--- config.mk ---
export PLATFORM = ihp-sg13g2
export DESIGN_NAME = bcd_adder_serial
export DESIGN_NICKNAME = d
export VERILOG_FILES = /design/src/rtl/bcd_adder_serial.sv
export SDC_FILE = /design/constraint.sdc
export NUM_CORES = 1
export LEC_CHECK = 0
export ABC_CLOCK_PERIOD_IN_PS = 1700
export BUFFER_PORTS_ARGS = -buffer_cell sg13g2_buf_2
export CAP_MARGIN = 20
export CORE_ASPECT_RATIO = 1.1
export CORE_MARGIN = 20
export CORE_UTILIZATION = 52
export DETAILED_ROUTE_END_ITERATION = 8
export PLACE_DENSITY_LB_ADDON = 0.1
export SYNTH_ARGS = -nofsm -noshare
export SYNTH_HDL_FRONTEND = slang
export SYNTH_SLANG_ARGS = --single-unit
--- constraint.sdc ---
create_clock -name clk -period 1.7 [get_ports clk]
set_input_delay 0.17 -clock clk [delete_from_list [all_inputs] [get_ports clk]]
set_output_delay 0.17 -clock clk [all_outputs]
set_load 0.02 [all_outputs]
--- src/rtl/bcd_adder_serial.sv ---
// Digit-serial N-digit BCD adder/subtractor.
// Operands are latched on i_start and processed one BCD digit per clock,
// least-significant digit first. Results hold until the next accepted start.
module bcd_adder_serial #(
  parameter int unsigned DIGITS = 4
) (
  input  logic                  clk,
  input  logic                  rst,
  input  logic                  i_start,
  input  logic                  i_sub,
  input  logic                  i_cin,
  input  logic [4*DIGITS-1:0]   i_a,
  input  logic [4*DIGITS-1:0]   i_b,
  output logic                  o_busy,
  output logic                  o_done,
  output logic [4*DIGITS-1:0]   o_sum,
  output logic                  o_cout,
  output logic                  o_error
);

  localparam int unsigned W     = 4 * DIGITS;
  localparam int unsigned CNT_W = (DIGITS > 1) ? $clog2(DIGITS) : 1;

  typedef enum logic [1:0] {
    S_IDLE = 2'd0,
    S_RUN  = 2'd1,
    S_DONE = 2'd2
  } state_t;

  state_t             r_state;
  logic [W-1:0]       r_a;
  logic [W-1:0]       r_b;
  logic               r_sub;
  logic               r_carry;
  logic [CNT_W-1:0]   r_cnt;
  logic               r_busy;
  logic               r_done;
  logic [W-1:0]       r_sum;
  logic               r_cout;
  logic               r_error;

  logic               w_bad;
  logic [3:0]         w_a_dig;
  logic [3:0]         w_b_dig;
  logic [3:0]         w_bd;
  logic [4:0]         w_s;
  logic [3:0]         w_dig;
  logic               w_carry;
  logic               w_last;

  // Flag any non-BCD digit on the live operand inputs
  always_comb begin
    w_bad = 1'b0;
    for (int i = 0; i < int'(DIGITS); i++) begin
      if ((i_a[4*i +: 4] > 4'd9) || (i_b[4*i +: 4] > 4'd9)) begin
        w_bad = 1'b1;
      end
    end
  end

  // Single-digit add with nine's-complement of B for subtraction and decimal correction
  always_comb begin
    w_a_dig = 4'd0;
    w_b_dig = 4'd0;
    for (int i = 0; i < int'(DIGITS); i++) begin
      if (r_cnt == CNT_W'(i)) begin
        w_a_dig = r_a[4*i +: 4];
        w_b_dig = r_b[4*i +: 4];
      end
    end
    w_bd = r_sub ? 4'(4'd9 - w_b_dig) : w_b_dig;
    w_s  = {1'b0, w_a_dig} + {1'b0, w_bd} + {4'd0, r_carry};
    if (w_s > 5'd9) begin
      w_dig   = 4'(w_s + 5'd6);
      w_carry = 1'b1;
    end else begin
      w_dig   = w_s[3:0];
      w_carry = 1'b0;
    end
    w_last = (r_cnt == CNT_W'(DIGITS - 1));
  end

  // Control FSM with registered outputs
  always_ff @(posedge clk or posedge rst) begin
    if (rst) begin
      r_state <= S_IDLE;
      r_a     <= '0;
      r_b     <= '0;
      r_sub   <= 1'b0;
      r_carry <= 1'b0;
      r_cnt   <= '0;
      r_busy  <= 1'b0;
      r_done  <= 1'b0;
      r_sum   <= '0;
      r_cout  <= 1'b0;
      r_error <= 1'b0;
    end else begin
      r_done <= 1'b0;
      case (r_state)
        S_IDLE: begin
          if (i_start) begin
            r_a     <= i_a;
            r_b     <= i_b;
            r_sub   <= i_sub;
            r_sum   <= '0;
            r_cout  <= 1'b0;
            r_error <= 1'b0;
            r_cnt   <= '0;
            if (w_bad) begin
              r_error <= 1'b1;
              r_state <= S_DONE;
            end else begin
              r_busy  <= 1'b1;
              r_carry <= i_sub | i_cin;
              r_state <= S_RUN;
            end
          end
        end
        S_RUN: begin
          for (int i = 0; i < int'(DIGITS); i++) begin
            if (r_cnt == CNT_W'(i)) begin
              r_sum[4*i +: 4] <= w_dig;
            end
          end
          r_carry <= w_carry;
          if (w_last) begin
            r_cout  <= w_carry;
            r_busy  <= 1'b0;
            r_state <= S_DONE;
          end else begin
            r_cnt <= r_cnt + CNT_W'(1);
          end
        end
        S_DONE: begin
          r_done  <= 1'b1;
          r_state <= S_IDLE;
        end
        default: begin
          r_state <= S_IDLE;
        end
      endcase
    end
  end

  assign o_busy  = r_busy;
  assign o_done  = r_done;
  assign o_sum   = r_sum;
  assign o_cout  = r_cout;
  assign o_error = r_error;

endmodule

==> results by group, run 1 <==
STA
  – Hold Fails Final Rpt: 0
  – Final Cycle Share: 105%
  – Finish-stage setup viols: 14
  – Final Skew: 0.00403 ns
  – RSZ-0062 raised after global routing: true
  – Worst rel slew slack: 90.6%
  – Max-fanout violation count: 1
  – Max Slew Vio Count: 0
  – Fmax: roughly 0.56 GHz
  – Setup ws final: -0.0913 ns
  – Final Critical Period: 1.79 ns
  – Tightest Pin Transition: between 0.2 and 0.25 ns

Yosys
  – Syn Nets: about 350
  – Synth top area share: a little under half
  – Unique masters post-synth: 33
  – Commonest cells post-synth: dfrbpq_1, mux2_1, o21ai_1, nand2_1, nor2_1
  – Most common cell in the synthesized netlist: dfrbpq_1
  – Synth warn: 1
  – Synth Register Bits: 58
  – Synth Flop Type: dfrbpq_1
  – Cells after synthesis: 316
  – Netlist Area Pre-Place: 5940 um^2
  – Area contributors post-synth: dfrbpq_1, mux2_1, o21ai_1
  – Yosys top cell by area: dfrbpq_1
  – Post-synthesis sequential area ratio: between 40% and 50%
  – Synth Area per Inst: approximately 19 um^2

Drt
  – WL Metal2: around 6.6 mm
  – DR WL/cell: ~27 um
  – Vias/cell: between 6 and 7
  – Routed Metal3 length: 5.15 mm
  – Via count: ~2.9k
  – Final ANT Viol Nets: 0
  – DRT iter0 DRCs: 170
  – Routed WL: 12.3 mm
  – Wire length on Metal4: roughly 520 um
  – DR DRC count: 0
  – Drt pass-1 iters: 4

Final layout
  – Fill count: between 500 and 600
  – Multi-input gate area: 2870 um^2
  – Final instance area: between 7000 and 8000 um^2
  – Antenna diodes: 0
  – Fraction of layout cells with a size suffix above 1: 25.6%
  – Nets: about 490
  – Syn-to-layout area delta: 25.3%
  – Final Core Density: roughly 69%
  – Reg area: 2840 um^2

Power and ir drop
  – Clock power frac: between 20 and 30%
  – PwrDens: between 500 and 600 nW/um^2
  – Seq pwr share: between 40 and 50%
  – Internal: between 3000 and 4000 uW
  – P_leak: 0.249 uW
  – Combinational power share: 26.0%
  – Sw Share: between 20% and 30%
  – Psw: 1080 uW
  – Worst vdd ir: between 0.01 and 0.015 V
  – Power, Total: 4410 uW

Clock network
  – Later-pin clock latency in the skew report: 0.33 ns
  – Cts hold-fix bufs: 0
  – Clock sink count: just under 60
  – Clock Tree Buf Depth: 2
  – TritonCTS clock tree: built
  – CTS H-tree depth: 4
  – Clock Root Buffer: buf_4
  – Inserted Clock Buffers: 17
  – Clock Pin Slew Worst Setup and Hold Paths: 0.03 ns

Critical path
  – Reg2reg start: r_cnt[0]
  – Crit-path most repeated cell: buf_1
  – Register-to-Register Path Depth: 11
  – Cells along the critical path: buf_8 > mux4_1 > buf_1 > xnor2_1 > a21oi_2 > o21ai_1 > nand2_1 > buf_1 > or3_1 > and4_1 > a22oi_1
  – Required @ worst endpoint: about 1.9 ns
  – Crit start category: register
  – Crit path DAT: 1.99 ns
  – CP Capture Type: register
  – Worst stage delay on the critical path: approximately 0.24 ns
  – CP max FO: 5
  – R2R setup slack: -0.09 ns
  – Reg-to-reg endpoint: o_sum[7]
  – Crit-path slowest cell: mux4_1
  – Crit path kind: reg2reg

Die
  – DIE AREA: 21600 um^2
  – # rows: 28
  – Die width: about 140 um
  – Core area: 10700 um^2
  – # IOs: 57
  – Initial core utilization: ~55%
  – Die H: 152 um
  – N_taps: 0

Min path
  – Min-delay src: i_b[12]
  – Worst Hold Path EP: r_b[12]
  – Worst min-delay path class: in2reg
  – Hold Crit Depth: 2

Placed design
  – Post-Place Worst Slack: -0.105 ns
  – Dpl cell area: ~6800 um^2
  – PortBufs: 56
  – DP HPWL: 9.53 mm
  – Placer Congestion: about 0.52

Global route
  – Initial antenna violation count: 0
  – Global Route Usage Sum: about 8.0%
  – Global-route wire length before repair: about 19 mm
  – Largest net degree at the start of global routing: 17
  – Number of global-route vias before repair: approximately 3k
  – Grt ovf: 0

Flow run
  – Max-Cap Viols: 0

Status
  – Failing checks: max-fanout violations, negative setup slack
  – Status: finished with violations
==> worst max-delay path: cells and delay by family (launching register included) <==
kind                      cells  cell delay (ns)
and+or+nand+nor               3             0.52
AOI/OAI and AO/OA             3             0.31
buffers and inverters         3             0.29
muxes                         1             0.24
DFF                           1             0.19
xor gates and xnor gates      1             0.12
==> metal layers <==
metal	track usage, %	vias up	part of all wire (%)
Metal1	-	1487	-
Metal2	20.0	1315	54
Metal3	12.4	80	42
Metal4	0.316	0	4.2
Metal5	0	-	0
==> cells in the final DEF, fill, tap and decap left out, types with 3 or more instances in the layout <==
cell type and instances:
nor4_2 4, mux2_1 39, nand4_1 7, mux4_1 7, buf_1 61, buf_2 75, or2_1 8, o21ai_1 30
a21oi_1 5, a22oi_1 8, nor3_2 5, or3_1 3, dfrbpq_1 56, nor2b_1 3, nand3_1 12, inv_1 18
nand2_1 22, and2_1 4, a21o_1 7, nor2_1 13, nand2b_1 8, buf_8 20, xnor2_1 6, a221oi_1 6
and4_1 5, nor3_1 8
==> kinds of logic (layout without fill, tap and decap cells) <==
family                 count (synthesis)  after routing  share of synthesized area (%)
AND/OR/NAND/NOR                      115            115                           18.5
AO/OA/AOI/OAI                         58             58                           10.1
flip-flops                            58             58                           47.8
multiplexers                          47             47                           16.7
buffers and inverters                 31            176                           5.13
XOR/XNOR                               7              7                           1.71
==> stage by stage <==
stage          hold slack, ns  setup TNS [ns]  std cells
3_3_place_gp            0.277          -0.354        417
4_1_cts                0.0200          -0.194        453
3_5_place_dp            0.275          -0.828        417
6_report               0.0298           -1.01        461
5_1_grt               0.00150           -2.22        461
2_1_floorplan           0.264               0        316
==> sequential cells by signal (all words and copies together), names as in the netlist <==
name,cells
o_error,1
r_sub,1
r_b,16
o_sum,16
r_state,2
r_cnt,2
r_a,16
r_carry,1
o_busy,1
o_cout,1
o_done,1
==> layout make-up <==
cell class | instances | share of cell area, %
inverter | 12 | 0.878
clock inverter | 6 | 0.439
sequential | 58 | 38.2
clock buffer | 17 | 5.27
multi-input combinational | 227 | 38.6
timing repair buffer | 141 | 16.6
==> power by group through the flow <==
stage	clock network [uW]	registers, uW	logic [uW]
after global placement	0	2160	980
after floorplan	0	2140	663
after global routing	1210	2160	1240
after detailed placement	0	2160	1000
after CTS	1140	2150	1060
final	1120	2140	1150
==> worst max path at each step <==
stage	to	cells past startpoint	slack [ns]	from
after floorplan	o_sum[14]	10	0.009	r_cnt[1]
after global placement	o_sum[14]	9	-0.06	r_cnt[1]
after detailed placement	o_sum[15]	10	-0.11	r_cnt[1]
after CTS	o_sum[15]	11	-0.05	r_cnt[0]
after global routing	o_sum[15]	11	-0.20	r_cnt[0]
final	o_sum[7]	11	-0.09	r_cnt[0]
==> timing repair <==
action,in CTS,in global routing
gates resized for setup,7,13
setup endpoints to repair,12,14
setup buffers,13,8
pin swaps,14,16
Note: power is estimated with default switching activity, not from simulation.
==> inputs of run 2 (changes only) <==
--- a/config.mk
+++ b/config.mk
@@ -12,6 +12,7 @@
 export CORE_MARGIN = 20
 export CORE_UTILIZATION = 52
 export DETAILED_ROUTE_END_ITERATION = 8
+export GPL_TIMING_DRIVEN = 0
 export PLACE_DENSITY_LB_ADDON = 0.1
 export SYNTH_ARGS = -nofsm -noshare
 export SYNTH_HDL_FRONTEND = slang
==> results by group, run 2 (synthesized netlist as in run 1, its figures left out) <==
Die
  – Die width: 142 um (unchanged)
  – # rows: 28 (unchanged)
  – # IOs: 57 (unchanged)
  – N_taps: 0 (unchanged)
  – Core area: 10700 um^2 (unchanged)
  – DIE AREA: 21600 um^2 (unchanged)
  – Initial core utilization: 55.4% (unchanged)
  – Die H: 152 um (unchanged)

Critical path
  – Crit path DAT: 2.18 ns (+0.19 ns)
  – Crit-path most repeated cell: o21ai_1
  – CP max FO: 8 (+3)
  – CP Capture Type: register
  – Buf/Inv on CP: 5 (+2)
  – Register-to-Register Path Depth: 13 (+2)
  – Crit path kind: reg2reg
  – Crit-path leading delay family: compound AO/OA/AOI/OAI gates
  – Crit start category: register
  – Stages on the worst setup path: 13 (+2)
  – Crit-path slowest cell: mux4_1
  – Worst stage delay on the critical path: 0.25 ns (about the same)
  – Cells along the critical path: buf_8 > buf_16 > mux4_1 > xnor2_1 > a221oi_1 > buf_2 > buf_8 > o21ai_1 > buf_2 > a22oi_1 > o21ai_1 > mux2_2 > o21ai_1
  – Required @ worst endpoint: 1.89 ns (about the same)

STA
  – RSZ-0062 raised after global routing: true
  – Setup ws final: -0.291 ns (-0.199 ns)
  – Worst rel slew slack: 89.8% (-0.80 points)
  – WHS: 0.0260 ns (-0.00379 ns)
  – Finish-stage setup viols: 18 (+4)
  – Hold Fails Final Rpt: 0 (unchanged)
  – Max Slew Vio Count: 0 (unchanged)
  – Tightest Pin Transition: 0.255 ns (+0.0201 ns)
  – Final Critical Period: 1.99 ns (+0.199 ns)
  – Final Skew: 0.00316 ns (-0.000875 ns)
  – Max-fanout violation count: 1 (unchanged)
  – Final Cycle Share: 117% (+12 points)
  – Fmax: 0.502 GHz (-10%)

Drt
  – DR WL/cell: 28.4 um (+6.6%)
  – Routed WL: 13.4 mm (+9.6%)
  – DR DRC count: 0 (unchanged)
  – Vias/cell: 6.51 (+4.2%)
  – Final ANT Viol Nets: 0 (unchanged)
  – DRT iter0 DRCs: 287 (+69%)
  – Via count: 3088 (+7.1%)
  – Drt pass-1 iters: 4 (unchanged)

Status
  – Failing checks: max-fanout violations, negative setup slack
  – Status: finished with violations

Clock network
  – CTS H-tree depth: 4 (unchanged)
  – Clock Pin Slew Worst Setup and Hold Paths: 0.03 ns (about the same)
  – Clock Root Buffer: buf_4
  – Clock Tree Buf Depth: 2 (unchanged)
  – Later-pin clock latency in the skew report: 0.33 ns (about the same)
  – Clock sink count: 58 (unchanged)
  – TritonCTS clock tree: built
  – Inserted Clock Buffers: 17 (unchanged)

Global route
  – Number of global-route vias before repair: 3120 (+5.5%)
  – Grt ovf: 0 (unchanged)
  – Largest net degree at the start of global routing: 17 (unchanged)
  – Global Route Usage Sum: 8.71% (+0.73 points)
  – Global-route wire length before repair: 20.6 mm (+7.9%)
  – Initial antenna violation count: 0 (unchanged)

Placed design
  – Post-Place Worst Slack: -0.680 ns (-0.575 ns)
  – DP HPWL: 9.63 mm (+1.0%)
  – Dpl cell area: 6630 um^2 (-1.8%)
  – PortBufs: 56 (unchanged)
  – Placer Congestion: 0.519 (-0.52%)
  – Placed cells: 397 (-4.8%)

Final layout
  – Antenna diodes: 0 (unchanged)
  – Most frequent cells in the layout: buf_2, buf_1, dfrbpq_1
  – Syn-to-layout area delta: 30.3%
  – Final Non-Filler Cells: 474 (+2.8%)
  – Fraction of layout cells with a size suffix above 1: 27.2% (+1.6 points)
  – Nets: 507 (+2.6%)
  – Final instance area: 7740 um^2 (+4.0%)
  – Most common cell after layout, fill and taps aside: buf_2

Power and ir drop
  – PwrDens: 586 nW/um^2 (-1.1%)
  – Worst vdd ir: 0.00694 V (-38%)
  – P_leak: 0.248 uW (-0.27%)

Flow run
  – Max-Cap Viols: 0 (unchanged)

Min path
  – Hold Crit Depth: 2 (unchanged)
  – Worst min-delay path class: in2reg
==> run 2: cell types whose count changed in the layout (fill, tap and decap cells not counted), sizes merged <==
cell         previous run  this run
buf                   158       167
dlygate4sd3             0         4
==> run 2: worst paths after layout <==
path | from | end | slack (ns)
worst max-delay path | r_cnt[0] | o_sum[5] | -0.29
worst min-delay path | i_b[8] | r_b[8] | 0.03
worst max register to register | r_cnt[0] | o_sum[5] | -0.29
worst min register to register | o_cout | o_cout | 0.28
max in group asynchronous | rst | r_b[0] | 0.77
min in group asynchronous | rst | o_sum[5] | 0.24
==> run 2: where the power goes <==
group / switching, uW / internal (uW)
registers: 70.5 / 2060
clock network: 415 / 719
logic: 654 / 620
==> run 2: worst reg2reg max path, stage by stage (launching register included) <==
cell	delay [ns]
dfrbpq_1	0.19
buf_8	0.08
buf_16	0.07
mux4_1	0.25
xnor2_1	0.15
a221oi_1	0.20
buf_2	0.14
buf_8	0.08
o21ai_1	0.06
buf_2	0.11
a22oi_1	0.11
o21ai_1	0.12
mux2_2	0.19
o21ai_1	0.10
==> run 2: per-stage QoR <==
step / power [uW] / TNS (ns) / util [%]
3_5_place_dp: 3060 / -16.61 / 61.8
3_3_place_gp: 3020 / -7.48 / 60.1
2_1_floorplan: 2800 / 0 / -
5_1_grt: 4720 / -5.07 / 72.2
6_report: 4540 / -3.65 / 72.2
4_1_cts: 4450 / -2.05 / 70.8
==> run 2: repair_timing <==
action | in CTS | in global routing
endpoints found under the setup margin | 54 | 50
setup buffers | 50 | 6
hold endpoints to repair | 0 | 4
gates resized for setup | 36 | 15
hold buffers | 0 | 4
gates cloned | 0 | 0
pin swaps | 31 | 17
==> run 2: layer usage <==
metal | routed length [um] | GRT usage [%]
Metal2 | 6830 | 21.6
Metal3 | 5740 | 13.4
Metal4 | 872 | 0.738
Metal5 | 0 | 0
==> run 2: cell type report <==
class | instances | area [um^2]
Multi-Input combinational cell | 227 | 2870
Sequential cell | 58 | 2840
Clock buffer | 17 | 392
Buffer | 17 | 243
Fill cell | 477 | 2980
Timing Repair Buffer | 137 | 1290
Inverter | 12 | 68.9
Clock inverter | 6 | 32.7
==> inputs of run 3 (changes only) <==
--- a/config.mk
+++ b/config.mk
@@ -14,6 +14,7 @@
 export DETAILED_ROUTE_END_ITERATION = 8
 export GPL_TIMING_DRIVEN = 0
 export PLACE_DENSITY_LB_ADDON = 0.1
+export SKIP_CTS_REPAIR_TIMING = 1
 export SYNTH_ARGS = -nofsm -noshare
 export SYNTH_HDL_FRONTEND = slang
 export SYNTH_SLANG_ARGS = --single-unit
==> results by group, run 3 (synthesized netlist as in run 1, its figures left out) <==
Die
  – N_taps: 0 (unchanged)
  – Die width: 142 um (unchanged)
  – Core area: 10700 um^2 (unchanged)
  – DIE AREA: 21600 um^2 (unchanged)
  – # rows: 28 (unchanged)
  – Die H: 152 um (unchanged)
  – # IOs: 57 (unchanged)
  – Initial core utilization: 55.4% (unchanged)

Placed design
  – DP HPWL: 9.63 mm (unchanged)
  – Placer Congestion: 0.519 (unchanged)
  – Dpl cell area: 6630 um^2 (unchanged)
  – PortBufs: 56 (unchanged)
  – Post-Place Worst Slack: -0.680 ns (unchanged)
  – Placed cells: 397 (unchanged)

Final layout
  – Final Non-Filler Cells: 459 (-3.2%)
  – Antenna diodes: 0 (unchanged)
  – Final instance area: 7630 um^2 (-1.5%)
  – Most common cell after layout, fill and taps aside: buf_2
  – Most frequent cells in the layout: buf_2, dfrbpq_1, buf_1
  – Nets: 492 (-3.0%)
  – Fraction of layout cells with a size suffix above 1: 26.4% (-0.85 points)
  – Syn-to-layout area delta: 28.4%

Status
  – Failing checks: max-fanout violations, negative setup slack
  – Status: finished with violations

STA
  – Final Skew: 0.00305 ns (-0.000113 ns)
  – Final Cycle Share: 117% (+0.15 points)
  – Hold Fails Final Rpt: 0 (unchanged)
  – Fmax: 0.502 GHz (-0.12%)
  – Worst rel slew slack: 89.2% (-0.62 points)
  – Finish-stage setup viols: 14 (-4)
  – Setup ws final: -0.293 ns (-0.00249 ns)
  – Tightest Pin Transition: 0.270 ns (+0.0156 ns)
  – RSZ-0062 raised after global routing: true
  – WHS: 0.0218 ns (-0.00424 ns)
  – Max Slew Vio Count: 0 (unchanged)
  – Final Critical Period: 1.99 ns (+0.00249 ns)
  – Max-fanout violation count: 1 (unchanged)

Global route
  – Number of global-route vias before repair: 2896 (-7.2%)
  – Global-route wire length before repair: 19.1 mm (-7.2%)
  – Largest net degree at the start of global routing: 17 (unchanged)
  – Initial antenna violation count: 0 (unchanged)
  – Global Route Usage Sum: 8.09% (-0.62 points)
  – Grt ovf: 0 (unchanged)

Clock network
  – CTS H-tree depth: 4 (unchanged)
  – Clock Pin Slew Worst Setup and Hold Paths: 0.03 ns (about the same)
  – TritonCTS clock tree: built
  – Later-pin clock latency in the skew report: 0.33 ns (about the same)
  – Clock Tree Buf Depth: 2 (unchanged)
  – Inserted Clock Buffers: 17 (unchanged)
  – Clock sink count: 58 (unchanged)
  – Clock Root Buffer: buf_4

Min path
  – Min-delay src: i_sub
  – Hold Crit Depth: 3 (+1)
  – Worst min-delay path class: in2reg
  – Worst Hold Path EP: r_sub

Power and ir drop
  – P_leak: 0.255 uW (+2.4%)
  – Seq pwr share: 48.1% (+1.2 points)
  – Power, Total: 4430 uW (-2.5%)
  – PwrDens: 580 nW/um^2 (-0.99%)
  – Combinational power share: 26.3% (-1.8 points)
  – Internal: 3330 uW (-1.9%)
  – Clock power frac: 25.6% (+0.6 points)
  – Sw Share: 24.7% (-0.39 points)
  – Worst vdd ir: 0.00654 V (-5.7%)
  – Psw: 1090 uW (-4.0%)

Critical path
  – CP max FO: 7 (-1)
  – CP Capture Type: register
  – Crit start category: register
  – Crit path DAT: 2.19 ns (about the same)
  – Cells along the critical path: buf_8 > buf_16 > mux4_1 > xnor2_1 > a221oi_1 > buf_2 > buf_8 > o21ai_1 > buf_2 > a22oi_1 > o21ai_1 > mux2_2 > o21ai_1
  – Worst stage delay on the critical path: 0.25 ns (about the same)
  – R2R setup slack: -0.29 ns (about the same)
  – Crit path kind: reg2reg
  – Required @ worst endpoint: 1.89 ns (about the same)
  – Register-to-Register Path Depth: 13 (unchanged)
  – Reg-to-reg endpoint: o_sum[5]
  – Crit-path most repeated cell: o21ai_1
  – Crit-path slowest cell: mux4_1
  – Reg2reg start: r_cnt[0]

Drt
  – DR WL/cell: 28.3 um (-0.28%)
  – Via count: 2990 (-3.2%)
  – DR DRC count: 0 (unchanged)
  – Drt pass-1 iters: 4 (unchanged)
  – Routed WL: 13.0 mm (-3.4%)
  – DRT iter0 DRCs: 199 (-31%)
  – Vias/cell: 6.51 (about the same)
  – Final ANT Viol Nets: 0 (unchanged)

Flow run
  – Max-Cap Viols: 0 (unchanged)
run 3: how the worst max path moves through the flow:
stage                 to      from  slack [ns]  cells after the start
2_1_floorplan  o_sum[14]  r_cnt[1]       0.009                     10
3_3_place_gp   o_sum[14]  r_cnt[0]       -0.23                     10
3_5_place_dp   o_sum[14]  r_cnt[0]       -0.68                     12
4_1_cts        o_sum[14]  r_cnt[0]       -0.71                     12
5_1_grt         o_sum[5]  r_cnt[0]       -0.36                     13
6_report        o_sum[5]  r_cnt[0]       -0.29                     13
run 3: power by group through the flow:
stage | clock [uW] | sequential [uW] | combinational, uW
2_1_floorplan | 0 | 2140 | 663
3_5_place_dp | 0 | 2150 | 915
4_1_cts | 1150 | 2130 | 922
5_1_grt | 1210 | 2140 | 1250
6_report | 1130 | 2130 | 1160
3_3_place_gp | 0 | 2150 | 873
run 3: layout make-up:
cell class | count | area, um^2
sequential | 58 | 2840
buffer | 18 | 241
inverter | 12 | 67.1
fill | 478 | 3090
clock inverter | 6 | 32.7
multi-input combinational | 227 | 2870
timing repair buffer | 121 | 1180
clock buffer | 17 | 392
run 3: layer usage:
metal	vias to the layer above	global-route usage [%]	wire length, um
Metal4	0	0.0211	651
Metal2	1405	19.9	6670
Metal1	1488	-	-
Metal3	97	13.1	5660
Metal5	-	0	0
run 3: critical path, delay by kind of cell (launching register included):
kind,cells,cell delay [ns]
flops,1,0.19
xor+xnor,1,0.14
compound gates,5,0.61
mux,2,0.44
buf+inv,5,0.48
run 3: through the flow:
step | setup TNS, ns | utilization (%)
2_1_floorplan | 0 | -
3_3_place_gp | -7.48 | 60.1
3_5_place_dp | -16.61 | 61.8
4_1_cts | -17.66 | 65.8
5_1_grt | -4.60 | 71.1
6_report | -3.42 | 71.1
